[config.mk]
export PLATFORM = asap7
export DESIGN_NAME = mbus_arbiter
export DESIGN_NICKNAME = d
export VERILOG_FILES = /design/src/rtl/mbus_arbiter.sv
export SDC_FILE = /design/constraint.sdc
export NUM_CORES = 1
export LEC_CHECK = 0
export BUFFER_PORTS_ARGS = -buffer_cell BUFx4_ASAP7_75t_R
export CELL_PAD_IN_SITES_DETAIL_PLACEMENT = 1
export CELL_PAD_IN_SITES_GLOBAL_PLACEMENT = 2
export CORE_MARGIN = 1
export CORE_UTILIZATION = 28
export CORNER = TC
export DETAILED_ROUTE_END_ITERATION = 7
export GPL_TIMING_DRIVEN = 0
export HOLD_SLACK_MARGIN = 15.0
export PLACE_DENSITY = 0.8
export SLEW_MARGIN = 30
export SYNTH_ARGS = -nofsm -noshare
export SYNTH_HDL_FRONTEND = slang
export SYNTH_SLANG_ARGS = --single-unit
[constraint.sdc]
# times in ps, capacitances in fF
create_clock -name clk -period 330 [get_ports clk]
set_clock_uncertainty 20 [all_clocks]
set_input_delay 16.5 -clock clk [delete_from_list [all_inputs] [get_ports clk]]
set_output_delay 16.5 -clock clk [all_outputs]
set_load 0.5 [all_outputs]
[src/rtl/mbus_arbiter.sv]
// Shares one memory bus between instruction-fetch (I) and data (D) masters; tracks data-phase owner, parks orphaned responses.
// Latency: none added; grant is combinational from requests, address passes straight through to the slave.
// Backpressure: s_hready=0 freezes grant/owner; a master that loses the slot sees hready=0 until it is granted.
module mbus_arbiter #(
    parameter int STARVE_LIMIT = 4
) (
    input  logic        clk,
    input  logic        rst,
    input  logic [31:0] i_haddr,
    input  logic [1:0]  i_hsize,
    input  logic        i_htrans,
    output logic [31:0] i_hrdata,
    output logic        i_hresp,
    output logic        i_hready,
    input  logic [31:0] d_haddr,
    input  logic [1:0]  d_hsize,
    input  logic        d_hwrite,
    input  logic [31:0] d_hwdata,
    input  logic        d_htrans,
    output logic [31:0] d_hrdata,
    output logic        d_hresp,
    output logic        d_hready,
    output logic [31:0] s_haddr,
    output logic        s_hprot,
    output logic [1:0]  s_hsize,
    output logic        s_hwrite,
    output logic [31:0] s_hwdata,
    output logic        s_htrans,
    input  logic [31:0] s_hrdata,
    input  logic        s_hresp,
    input  logic        s_hready
);
    localparam int CW = $clog2(STARVE_LIMIT + 1);

    typedef enum logic [1:0] {
        MST_NONE = 2'd0,
        MST_I    = 2'd1,
        MST_D    = 2'd2
    } mst_e;

    // Per-master response view: hready, capture strobe for the park buffer, and routed data.
    typedef struct packed {
        logic        rdy;
        logic        cap;
        logic        resp;
        logic [31:0] dat;
    } rsp_t;

    mst_e          agnt_q, agnt_d;
    mst_e          owner_q, owner_d;
    mst_e          gnt;
    logic [CW-1:0] cnt_q, cnt_d;
    logic          bufv_i_q, bufv_i_d, bufv_d_q, bufv_d_d;
    logic [31:0]   rbuf_i_dat_q, rbuf_i_dat_d, rbuf_d_dat_q, rbuf_d_dat_d;
    logic          rbuf_i_resp_q, rbuf_i_resp_d, rbuf_d_resp_q, rbuf_d_resp_d;
    rsp_t          i_rsp, d_rsp;

    // Response routing for one master: live slave data if it owns the data phase and is not being
    // pushed aside, capture into the park buffer if it is, replay the park buffer otherwise.
    function automatic rsp_t route(
        input logic        own,
        input logic        req,
        input logic        won,
        input logic        bufv,
        input logic [31:0] bdat,
        input logic        bresp,
        input logic        srdy,
        input logic [31:0] sdat,
        input logic        serr
    );
        rsp_t r;
        r = '0;
        if (own && (!req || won)) begin
            r.rdy  = srdy;
            r.dat  = sdat;
            r.resp = serr;
        end else if (own) begin
            r.cap = srdy;
        end else begin
            r.rdy = !req || (srdy && won);
            if (bufv) begin
                r.dat  = bdat;
                r.resp = bresp;
            end
        end
        return r;
    endfunction

    // Choose the address-phase owner; D wins unless I has waited through STARVE_LIMIT D grants.
    always_comb begin
        gnt = agnt_q;
        if (s_hready) begin
            if (d_htrans && (!i_htrans || (cnt_q < CW'(STARVE_LIMIT)))) begin
                gnt = MST_D;
            end else if (i_htrans) begin
                gnt = MST_I;
            end else begin
                gnt = MST_NONE;
            end
        end
    end

    assign i_rsp = route(owner_q == MST_I, i_htrans, gnt == MST_I, bufv_i_q, rbuf_i_dat_q,
                         rbuf_i_resp_q, s_hready, s_hrdata, s_hresp);
    assign d_rsp = route(owner_q == MST_D, d_htrans, gnt == MST_D, bufv_d_q, rbuf_d_dat_q,
                         rbuf_d_resp_q, s_hready, s_hrdata, s_hresp);

    // Grant/owner advance on slave ready; starvation counter tracks D wins while I waits.
    always_comb begin
        agnt_d  = agnt_q;
        owner_d = owner_q;
        cnt_d   = cnt_q;
        if (s_hready) begin
            agnt_d  = gnt;
            owner_d = gnt;
        end
        if (!i_htrans) begin
            cnt_d = '0;
        end else if (s_hready && gnt == MST_I) begin
            cnt_d = '0;
        end else if (s_hready && gnt == MST_D && cnt_q != CW'(STARVE_LIMIT)) begin
            cnt_d = cnt_q + CW'(1);
        end
    end

    // Park buffers: fill when an owner's response arrives while it is already queued behind the
    // other master, drain when that master finally sees hready.
    always_comb begin
        bufv_i_d      = bufv_i_q && !i_rsp.rdy;
        rbuf_i_dat_d  = rbuf_i_dat_q;
        rbuf_i_resp_d = rbuf_i_resp_q;
        if (i_rsp.cap) begin
            bufv_i_d      = 1'b1;
            rbuf_i_dat_d  = s_hrdata;
            rbuf_i_resp_d = s_hresp;
        end
        bufv_d_d      = bufv_d_q && !d_rsp.rdy;
        rbuf_d_dat_d  = rbuf_d_dat_q;
        rbuf_d_resp_d = rbuf_d_resp_q;
        if (d_rsp.cap) begin
            bufv_d_d      = 1'b1;
            rbuf_d_dat_d  = s_hrdata;
            rbuf_d_resp_d = s_hresp;
        end
    end

    // Slave-side mux: address/control follow the grant, write data follows the data-phase owner.
    always_comb begin
        s_htrans = (gnt != MST_NONE);
        s_hprot  = (gnt == MST_D);
        s_haddr  = '0;
        s_hsize  = '0;
        s_hwrite = 1'b0;
        case (gnt)
            MST_D: begin
                s_haddr  = d_haddr;
                s_hsize  = d_hsize;
                s_hwrite = d_hwrite;
            end
            MST_I: begin
                s_haddr = i_haddr;
                s_hsize = i_hsize;
            end
            default: ;
        endcase
        s_hwdata = (owner_q == MST_D) ? d_hwdata : 32'd0;
        i_hready = i_rsp.rdy;
        i_hrdata = i_rsp.dat;
        i_hresp  = i_rsp.resp;
        d_hready = d_rsp.rdy;
        d_hrdata = d_rsp.dat;
        d_hresp  = d_rsp.resp;
    end

    // State registers; reset abandons any in-flight transfer without a response.
    always_ff @(posedge clk or posedge rst) begin
        if (rst) begin
            agnt_q        <= MST_NONE;
            owner_q       <= MST_NONE;
            cnt_q         <= '0;
            bufv_i_q      <= 1'b0;
            bufv_d_q      <= 1'b0;
            rbuf_i_dat_q  <= '0;
            rbuf_i_resp_q <= 1'b0;
            rbuf_d_dat_q  <= '0;
            rbuf_d_resp_q <= 1'b0;
        end else begin
            agnt_q        <= agnt_d;
            owner_q       <= owner_d;
            cnt_q         <= cnt_d;
            bufv_i_q      <= bufv_i_d;
            bufv_d_q      <= bufv_d_d;
            rbuf_i_dat_q  <= rbuf_i_dat_d;
            rbuf_i_resp_q <= rbuf_i_resp_d;
            rbuf_d_dat_q  <= rbuf_d_dat_d;
            rbuf_d_resp_q <= rbuf_d_resp_d;
        end
    end

    // A master cannot both own the live data phase and hold a parked response.
    a_own_buf_i: assert property (@(posedge clk) disable iff (rst) !(owner_q == MST_I && bufv_i_q));
    a_own_buf_d: assert property (@(posedge clk) disable iff (rst) !(owner_q == MST_D && bufv_d_q));

endmodule

After elaboration in Yosys (flattened, before gate mapping)
Index checks and enable logic that the tools add are counted.
{"block": "word_totals", "regBits": 73, "latch_bits": 0, "ram_bits": 0, "rom_bits": 0, "output_inout_bits": 137, "n_memories": 0}
{"block": "classes", "add_sub_neg": 1, "multipliers": 0, "div_mod_pow": 0, "n_lt_le_gt_ge": 1, "eq_ne": 6, "shift": 0, "muxes": 26, "n_bitwise": 0, "reduce_logical": 18}
{"operator": "$mux 33", "n": 6}
{"operator": "$pmux 32 s2", "n": 1}
{"operator": "$mux 32", "n": 1}
{"operator": "$mux 1", "n": 12}
{"operator": "$mux 3", "n": 3}
{"operator": "$logic_and 1x1->1", "n": 8}
{"operator": "$logic_or 1x1->1", "n": 5}
{"operator": "$eq 2x1->1 const B", "n": 2}
{"operator": "$eq 2x2->1 const B", "n": 2}
{"operator": "$logic_not 1->1", "n": 4}
{"operator": "$mux 2", "n": 2}
{"operator": "$pmux 2 s2", "n": 1}
{"operator": "$add 3x1->3 const B", "n": 1}
{"operator": "$lt 3x3->1 const B", "n": 1}
{"operator": "$ne 3x1->1 const B", "n": 1}
{"operator": "$ne 3x3->1 const B", "n": 1}
{"operator": "$reduce_bool 2->1", "n": 1}

Depth between registers and ports, before layout
Gate-level depths: netlist of the first run.
{"block": "depth", "ltp_word": 13, "ltp_mapped": 7, "depth_no_buf": 4}

Least setup slack after synthesis of the first run
Ideal clock, no wire load.
{"block": "synth_path", "path_type": "register -> output", "start": "register owner_q[0]", "end": "output port i_hrdata[10]", "arrival_ps": 229.9, "setup_slack_ps": 63.6, "stages_incl_launch_ff": 8, "path_buffers": 3, "path_cell_list": "DFFASRHQNx1 BUFx4f INVx2 AND2x2 NOR2x1 BUFx2 AO32x1 BUFx2"}
{"item": "start: declaration", "line_no": "50", "source": "mst_e owner_q, owner_d;"}
{"item": "start signal: assignment", "line_no": "189", "source": "owner_q <= owner_d;"}
{"item": "end: declaration", "line_no": "12", "source": "output logic [31:0] i_hrdata,"}

==> results of run 1 <==
==> stage by stage <==
step	util (%)	setup TNS (ps)	area [µm²]
2_1_floorplan	-	0	75.2
6_report	48.7	-318	124
3_5_place_dp	42.2	0	108
5_1_grt	48.7	-1229	124
4_1_cts	48.5	-423	124
3_3_place_gp	41.9	0	107
==> area by class of cell <==
class                   count  area [µm²]
flip-flops and latches     73        27.7
clock inverters             5       0.481
plain buffers              49        5.90
well taps                 118        3.44
repair buffers            458        46.0
inverters                  76        3.50
fillers                  1802         131
multi-input cells         307        32.7
clock buffers              11        1.17
tie cells                  73        3.19
==> worst max-delay path, delay by kind of cell (launching register included) <==
family,cells,cell delay (ps)
AND/OR/NAND/NOR,1,32
AO/OA/AOI/OAI,2,35
flip-flops,1,63
buffers and inverters,5,107
==> flip-flops by register name, summed over array words and instances (netlist names) <==
register	count
rbuf_d_dat_q	32
rbuf_d_resp_q	1
owner_q	2
cnt_q	3
bufv_d_q	1
rbuf_i_resp_q	1
bufv_i_q	1
rbuf_i_dat_q	32
==> Yosys cell counts, drive strengths merged (3+ instances only) <==
| cell | count | area share (%) |
|---|---|---|
| OA21 | 68 | 9.6 |
| NOR2 | 3 | 0.44 |
| OR2 | 34 | 4.1 |
| AO21 | 7 | 0.85 |
| OR3 | 36 | 4.4 |
| BUF | 115 | 12 |
| AO22 | 34 | 6.8 |
| AND2 | 6 | 0.73 |
| INV | 76 | 4.7 |
| AND3 | 36 | 4.4 |
| OAI21 | 4 | 0.65 |
| AO32 | 66 | 11 |
| DFFASRHQN | 73 | 38 |
| NAND2 | 4 | 0.57 |
==> logic make-up (layout without fill, tap and decap cells) <==
group | after synthesis | after routing | synth area share [%]
flip-flops | 73 | 73 | 38.4
AND/OR/NAND/NOR | 123 | 125 | 15.3
buffers and inverters | 191 | 599 | 17.1
other | 1 | 73 | 0.0607
AO/OA/AOI/OAI | 182 | 182 | 29.1
==> layer usage <==
layer / routed length (µm) / GRT usage (%)
M4: 367 / 6.03
M2: 959 / 20.1
M5: 154 / 3.70
M3: 1300 / 20.4
M7: 0 / 0
M6: 0 / 0
==> timing repair <==
item | CTS | global route
endpoints found under the hold margin | 146 | 10
hold buffers | 131 | 10
cloned | 14 | 0
pin swaps | 84 | 53
setup buffers | 28 | 0
gates resized for setup | 224 | 7
endpoints found under the setup margin | 103 | 99
==> worst min-delay path by stage <==
stage	cells after the start	slack, ps	startpoint	end
after floorplan	2	19	s_hready	owner_q[1]
after global placement	3	43	d_htrans	owner_q[0]
after detailed placement	2	15	rst	rbuf_i_dat_q[12]
after CTS	5	15	s_hrdata[6]	rbuf_d_dat_q[6]
after global routing	5	15	s_hrdata[13]	rbuf_d_dat_q[13]
final	5	17	s_hrdata[29]	rbuf_d_dat_q[29]
==> power by group through the flow <==
stage | clock network, W | logic, W | registers (W)
detailed placement | 0 | 0.000304 | 0.000279
finish | 0.000176 | 0.000353 | 0.000273
global route | 0.000187 | 0.000369 | 0.000275
global placement | 0 | 0.000300 | 0.000279
CTS | 0.000178 | 0.000352 | 0.000273
floorplan | 0 | 0.000168 | 0.000278
==> flow_metrics.tcl, run 1 <==
set metrics [dict create \
    status "finished with violations" \
    violations "negative setup slack" \
    dp_hpwl_mm 1.94 \
    ys_seq_elements 73 \
    combPwrFrac_pct 44.0 \
    setup-violations-final 53 \
    synth-seq-area-share_pct 38.4 \
    slew_headroom_pct 78.0 \
    wl_mm 2.78 \
    h-tree-depth 3 \
    io_pins 276 \
    rr_worst_depth 7 \
    num_rows 59 \
    fin_total_pwr_w 0.000802 \
    final_cell_mix "187 x BUFx4, 162 x BUFx2, 73 x DFFASRHQNx1, 73 x TIEHIx1, 71 x INVx1" \
    dieArea_um2 326 \
    path_cells "BUFx6f -> BUFx6f -> OR3x1 -> OAI21x1 -> BUFx6f -> BUFx6f -> AO22x2 -> BUFx6f" \
    fin_nets 1186 \
    clockPowerShare_pct 22.0 \
    r2r_slack_ps 25 \
    fin_cells 1170 \
    initial_core_util_pct 28.3 \
    layout_commonest_cell "BUFx4" \
    grt_pass1_vias 7679 \
    synth.avg_cell_area_um2 0.126 \
    p_sw_w 0.000253 \
    regToRegEndpoint "rbuf_i_dat_q[23]" \
    cts_buffer_depth 2 \
    drt_iter0_markers 125 \
    grt_max_degree 23 \
    maxCapViolCount 0 \
    p_leak_nw 130 \
    hold_violations 0 \
    min_path_type "in -> reg" \
    post_drt_wl_per_cell_um 2.38 \
    irDropWorstVdd_uv 2740 \
    endpoint_kind "output pin" \
    cts_root_buffer "BUFx4" \
    internal_power_w 0.000548 \
    pre_cts_ws_ps 7.37 \
    antennaDiodeCount 0 \
    drive_gt1_share_pct 64.6 \
    fin_crit_sh_pct 103 \
    grtUsageTotal_pct 10.2 \
    cts_tree "built" \
    cpMaxStageDelayCell "DFFASRHQNx1" \
    cpPeakStageDelay_ps 63 \
    synthArstFlopShare_pct 100 \
    clkSinkCount 73 \
    drt-vias-per-instance 6.57 \
    die_w_um 18.0 \
    rr_startpoint "cnt_q[2]" \
    grt_pass1_wl_mm 4.16 \
    gr-total-overflow 0 \
    worstSkewPairLatency_ps 64 \
    required_ps 294 \
    cpMostUsedCell "BUFx6f" \
    crit_end "s_haddr[26]" \
    start_kind "flop" \
    dr_total_vias 7688 \
    finalWeightedCongestion 0.574 \
    cts_buffers 9 \
    cp-startpoint "owner_q[0]" \
    synth_flop_cell "DFFASRHQNx1" \
    drc 0 \
    die_y_um 18.0 \
    layout_min_cycle_time_ps 341 \
    core-area_um2 255 \
    synth_area_um2 72.1 \
    worstSetupPathType "reg -> out" \
    io_buffers 274 \
    synth_warnings 1 \
    clkTransAtPathRegs_ps 25 \
    rsz0062_at_grt "true" \
    place_inst 1037 \
    worstMarginPinSlew_ps 70.5 \
    synth_cell_types 30 \
    synthToLayoutAreaGrowth_pct 72.1 \
    setup_ws_ps -11.3 \
    pwr-share-seq_pct 34.1 \
    syn_inst 570 \
    power_density_nw_per_um2 6460 \
    ant_nets 0 \
    timing.hold.ws_ps 17.0 \
    slew_viol_final 0 \
    sw_frac_of_total_pct 31.6 \
    worstPathArrival_ps 305 \
    fmax_ghz 2.93 \
    crit_path_max_fanout 6 \
    drtPass1Iterations 4 \
]
Power figures use the tool's default switching activity.
==> run 2: changes to the inputs <==
--- a/config.mk
+++ b/config.mk
@@ -7,4 +7,5 @@
 export LEC_CHECK = 0
 export BUFFER_PORTS_ARGS = -buffer_cell BUFx4_ASAP7_75t_R
+export CAP_MARGIN = 20
 export CELL_PAD_IN_SITES_DETAIL_PLACEMENT = 1
 export CELL_PAD_IN_SITES_GLOBAL_PLACEMENT = 2
@@ -16,5 +17,4 @@
 export HOLD_SLACK_MARGIN = 15.0
 export PLACE_DENSITY = 0.8
-export SLEW_MARGIN = 30
 export SYNTH_ARGS = -nofsm -noshare
 export SYNTH_HDL_FRONTEND = slang
==> constraint.sdc (replaced) <==
# times in ps, capacitances in fF
create_clock -name clk -period 330 [get_ports clk]
set_clock_uncertainty 20 [all_clocks]
set_input_delay 49.5 -clock clk [delete_from_list [all_inputs] [get_ports clk]]
set_output_delay 49.5 -clock clk [all_outputs]
set_load 0.5 [all_outputs]
==> run 2 against run 1 <==
The run still ends with negative setup slack unresolved. Critical path type unchanged. Sequential power about the same. Count of clock-buffer cells in the layout stayed put. Via count fell by 5.6%. Highest routed layer unchanged.
==> flow_metrics.tcl, run 2 (synthesis results as in run 1) <==
set metrics [dict create \
    drt_iter0_markers 115 \
    worstMarginPinSlew_ps 67.9 \
    finalWeightedCongestion 0.574 \
    drive_gt1_share_pct 61.0 \
    cts_tree "built" \
    fin_nets 1089 \
    setup_ws_ps -34.3 \
    cp-startpoint "cnt_q[2]" \
    irDropWorstVdd_uv 2780 \
    grt_pass1_wl_mm 3.95 \
    clockPowerShare_pct 22.7 \
    wl_mm 2.64 \
    rr_startpoint "cnt_q[2]" \
    hold_violations 0 \
    top_regs "rbuf_d_dat_q (32), rbuf_i_dat_q (32), cnt_q (3)" \
    h-tree-depth 3 \
    grt_max_degree 23 \
    wl_m3_mm 1.20 \
    worstSetupPathType "reg -> out" \
    initial_core_util_pct 28.3 \
    endpoint_kind "output pin" \
    core-area_um2 255 \
    gr-total-overflow 0 \
    layout_commonest_cell "BUFx4" \
    internal_power_w 0.000549 \
    post_drt_wl_per_cell_um 2.46 \
    grtUsageTotal_pct 9.70 \
    required_ps 261 \
    final_cell_mix "180 x BUFx4, 76 x BUFx6f, 73 x DFFASRHQNx1, 73 x TIEHIx1, 71 x INVx1" \
    io_pins 276 \
    multi_input_area_um2 32.7 \
    pwr-share-seq_pct 34.3 \
    cts_root_buffer "BUFx4" \
    worstSkewPairLatency_ps 64 \
    maxCapViolCount 0 \
    clkTransAtPathRegs_ps 24 \
    slew_headroom_pct 78.8 \
    fmax_ghz 2.75 \
    die_w_um 18.0 \
    p_leak_nw 122 \
    die_y_um 18.0 \
    dr_total_vias 7254 \
    synthToLayoutAreaGrowth_pct 63.1 \
    fin_crit_sh_pct 110 \
    dp_hpwl_mm 1.94 \
    rsz0062_at_grt "true" \
    min-delay-start "i_htrans" \
    sw_frac_of_total_pct 31.1 \
    min_path_type "in -> reg" \
    setup-violations-final 104 \
    dieArea_um2 326 \
    crit_path_max_fanout 10 \
    p_sw_w 0.000248 \
    violations "negative setup slack" \
    antennaDiodeCount 0 \
    drc 0 \
    wl_m2_um 928 \
    drt-vias-per-instance 6.76 \
    layout_min_cycle_time_ps 364 \
    ant_nets 0 \
    combPwrFrac_pct 43.0 \
    clkSinkCount 73 \
    worstPathArrival_ps 295 \
    register_area_um2 27.7 \
    status "finished with violations" \
    drtPass1Iterations 4 \
    power_density_nw_per_um2 6780 \
    pre_cts_ws_ps -28.3 \
    cts_buffers 9 \
    cts_buffer_depth 2 \
    num_rows 59 \
    fillers 1739 \
    slew_viol_final 0 \
    start_kind "flop" \
    io_buffers 274 \
    grt_pass1_vias 7120 \
    fin_setup_tns_ps -2998 \
    m4WireLength_um 364 \
]
## run 2: changes by cell type in the layout (fill, tap and decap cells not counted), sizes merged
cell / before / now
BUF: 518 / 421
## run 2: cell type report
class	instances	area share, %
Clock buffer	11	1.08
Clock inverter	5	0.397
Tap cell	118	2.93
Tie cell	73	2.72
Sequential cell	73	23.5
Multi-Input combinational cell	307	27.8
Timing Repair Buffer	363	33.7
Inverter	76	2.99
Buffer	47	4.85
## run 2: worst paths after layout
path	depth (start not counted)	to	slack, ps
max in group asynchronous	6	rbuf_i_dat_q[29]	204
worst max-delay path	6	i_hrdata[14]	-34
worst max register to register	7	rbuf_i_dat_q[25]	22
worst min-delay path	3	cnt_q[2]	24
worst min register to register	2	rbuf_i_dat_q[16]	50
min in group asynchronous	5	rbuf_d_dat_q[11]	30
## run 2: critical path, stage by stage (launching register included)
cell and delay (ps):
DFFASRHQNx1 63, BUFx3 26, AND4x2 41, INVx4 17
BUFx6f 25, AO32x1 36, BUFx4f 19
## run 2: metrics by stage
step / util [%] / power (W) / instances / instance area [µm²] / hold WS, ps
finish: 46.2 / 0.000797 / 1073 / 118 / 23.6
global route: 46.2 / 0.000827 / 1073 / 118 / 19.8
CTS: 46.1 / 0.000799 / 1071 / 117 / 20.6
detailed placement: 42.2 / 0.000584 / 1037 / 108 / 51.7
global placement: 41.9 / 0.000580 / 1034 / 107 / 50.9
floorplan: - / 0.000446 / 642 / 75.2 / 50.0
## run 2: timing repair
item                       CTS  global route
hold buffers                39             0
gates cloned                15             1
setup buffers               29             4
setup endpoints to repair  135           135
hold endpoints to repair    79             0
pin swaps                   76            17
gates resized for setup    252            15
## run 2: power by group through the flow
| stage | sequential, W | clock (W) | combinational [W] |
|---|---|---|---|
| finish | 0.000273 | 0.000181 | 0.000342 |
| global route | 0.000275 | 0.000193 | 0.000359 |
| CTS | 0.000274 | 0.000184 | 0.000341 |
| detailed placement | 0.000280 | 0 | 0.000304 |
| global placement | 0.000279 | 0 | 0.000300 |
| floorplan | 0.000278 | 0 | 0.000168 |
## run 2: metal layers
metal | vias to the layer above | track usage, % | share of wire, %
M7 | - | 0 | 0
M6 | 0 | 0 | 0
M5 | 0 | 3.46 | 5.6
M4 | 154 | 5.76 | 14
M3 | 551 | 18.8 | 45
M2 | 3908 | 19.9 | 35
M1 | 2641 | - | -
==> run 3: changes to the inputs <==
Settings changed: PLACE_DENSITY 0.8 to default, PLACE_DENSITY_LB_ADDON from default to 0.1.
==> run 3 against run 2 <==
Fmax down 3.8%. Global-route usage rose by 0.10 points. Count of clock-buffer cells in the layout did not move. Wire length is 2.0% higher. Critical endpoint is now d_hrdata[18]. The flow still finishes with violations (negative setup slack). Sequential share of layout area is essentially flat. Highest routed layer unchanged.
==> flow_metrics.tcl, run 3 (synthesis results as in run 1) <==
set metrics [dict create \
    status "finished with violations" \
    violations "negative setup slack" \
    irDropWorstVdd_uv 2320 \
    whs_path_depth 3 \
    fin_crit_sh_pct 115 \
    synthToLayoutAreaGrowth_pct 63.3 \
    io_pins 276 \
    setup_ws_ps -48.7 \
    dieArea_um2 326 \
    rr_startpoint "cnt_q[2]" \
    grt_pass1_wl_mm 4.02 \
    die_y_um 18.0 \
    io_buffers 274 \
    required_ps 261 \
    hold_violations 0 \
    die_w_um 18.0 \
    regToRegEndpoint "rbuf_i_dat_q[2]" \
    wl_mm 2.70 \
    path_cells "OR3x2 -> BUFx6f -> BUFx6f -> AO32x1 -> BUFx2 -> BUFx4" \
    fin_nets 1107 \
    layout_min_cycle_time_ps 379 \
    ant_nets 0 \
    core-area_um2 255 \
    drtPass1Iterations 4 \
    crit_path_max_fanout 10 \
    maxCapViolCount 0 \
    worstSkewPairLatency_ps 64 \
    slew_viol_final 0 \
    clkTransAtPathRegs_ps 25 \
    worstSetupPathType "reg -> out" \
    rsz0062_at_grt "true" \
    top_regs "rbuf_d_dat_q (32), rbuf_i_dat_q (32), cnt_q (3)" \
    dr_total_vias 7247 \
    drive_gt1_share_pct 61.4 \
    gr-total-overflow 0 \
    grt_pass1_vias 7353 \
    num_rows 59 \
    clkSinkCount 73 \
    place_inst 1036 \
    p_leak_nw 121 \
    utilization_pct 46.2 \
    final_cell_mix "205 x BUFx4, 75 x BUFx2, 73 x BUFx6f, 73 x DFFASRHQNx1, 73 x TIEHIx1" \
    layout_commonest_cell "BUFx4" \
    h-tree-depth 3 \
    rr_worst_depth 6 \
    r2r_slack_ps 29 \
    grtUsageTotal_pct 9.80 \
    dp_hpwl_mm 2.09 \
    final_cell_area_um2 118 \
    cts_buffers 9 \
    cp-startpoint "cnt_q[2]" \
    post_drt_wl_per_cell_um 2.47 \
    start_kind "flop" \
    power_density_nw_per_um2 6740 \
    drt_iter0_markers 158 \
    worstMarginPinSlew_ps 131 \
    cts_tree "built" \
    placed_cell_area_um2 107 \
    slew_headroom_pct 59.1 \
    antennaDiodeCount 0 \
    setup-violations-final 102 \
    fin_total_pwr_w 0.000794 \
    cts_buffer_depth 2 \
    drt-vias-per-instance 6.64 \
    worstPathArrival_ps 309 \
    hold_end "cnt_q[2]" \
    pre_cts_ws_ps -26.8 \
    fillers 1720 \
    cts_root_buffer "BUFx4" \
    grt_max_degree 28 \
    min-delay-start "i_htrans" \
    initial_core_util_pct 28.3 \
    cpPeakStageDelay_ps 74 \
    fmax_ghz 2.64 \
    drc 0 \
    endpoint_kind "output pin" \
    finalWeightedCongestion 0.581 \
    cpMostUsedCell "BUFx6f" \
    min_path_type "in -> reg" \
    fin_cells 1091 \
    cpMaxStageDelayCell "DFFASRHQNx1" \
]
run 3: final cells by class:
| cell class | count | area (µm²) | share of cell area, % |
|---|---|---|---|
| Inverter | 76 | 3.46 | 2.93 |
| Multi-Input combinational cell | 306 | 32.6 | 27.7 |
| Buffer | 80 | 8.27 | 7.02 |
| Clock inverter | 5 | 0.481 | 0.409 |
| Tie cell | 73 | 3.19 | 2.71 |
| Clock buffer | 11 | 1.17 | 0.990 |
| Timing Repair Buffer | 349 | 37.5 | 31.8 |
| Tap cell | 118 | 3.44 | 2.92 |
| Sequential cell | 73 | 27.7 | 23.5 |
run 3: critical path, delay by kind of cell (launching register included):
family / cells / cell delay [ps]
flops: 1 / 74
simple gates: 1 / 44
compound gates: 1 / 33
buf+inv: 4 / 92
run 3: power breakdown:
group	total, W	switching [W]	internal [W]	leakage [nW]
registers	0.000273	0.0000133	0.000260	11.9
clock network	0.000175	0.000105	0.0000706	1.97
logic	0.000346	0.000130	0.000215	107
run 3: stage by stage:
stage	hold slack, ps	TNS [ps]
3_3_place_gp	51.0	-3203
4_1_cts	19.1	-3950
3_5_place_dp	51.4	-1757
5_1_grt	19.3	-5477
2_1_floorplan	50.0	0
6_report	24.0	-4002
run 3: repair_timing:
| action | 4_1_cts | 5_1_grt |
|---|---|---|
| setup buffers | 25 | 5 |
| endpoints found under the hold margin | 96 | 0 |
| endpoints found under the setup margin | 135 | 135 |
| hold buffers | 39 | 0 |
| pin swaps | 39 | 34 |
| gates cloned | 4 | 1 |
| resized for setup | 159 | 60 |
run 3: worst max-delay path by stage:
| stage | slack [ps] | cells past startpoint | to |
|---|---|---|---|
| finish | -49 | 6 | d_hrdata[18] |
| global route | -60 | 8 | d_hrdata[18] |
| CTS | -49 | 6 | d_hrdata[12] |
| detailed placement | -27 | 8 | i_hrdata[26] |
| global placement | -27 | 2 | rbuf_i_dat_q[27] |
| floorplan | 31 | 7 | i_hrdata[10] |
run 3: per-layer routing:
layer / wire, µm / up-vias / GRT usage, %
M2: 940 / 3908 / 19.7
M3: 1290 / 485 / 19.8
M7: 0 / - / 0
M5: 143 / 0 / 3.23
M4: 327 / 178 / 5.42
M1: - / 2676 / -
M6: 0 / 0 / 0
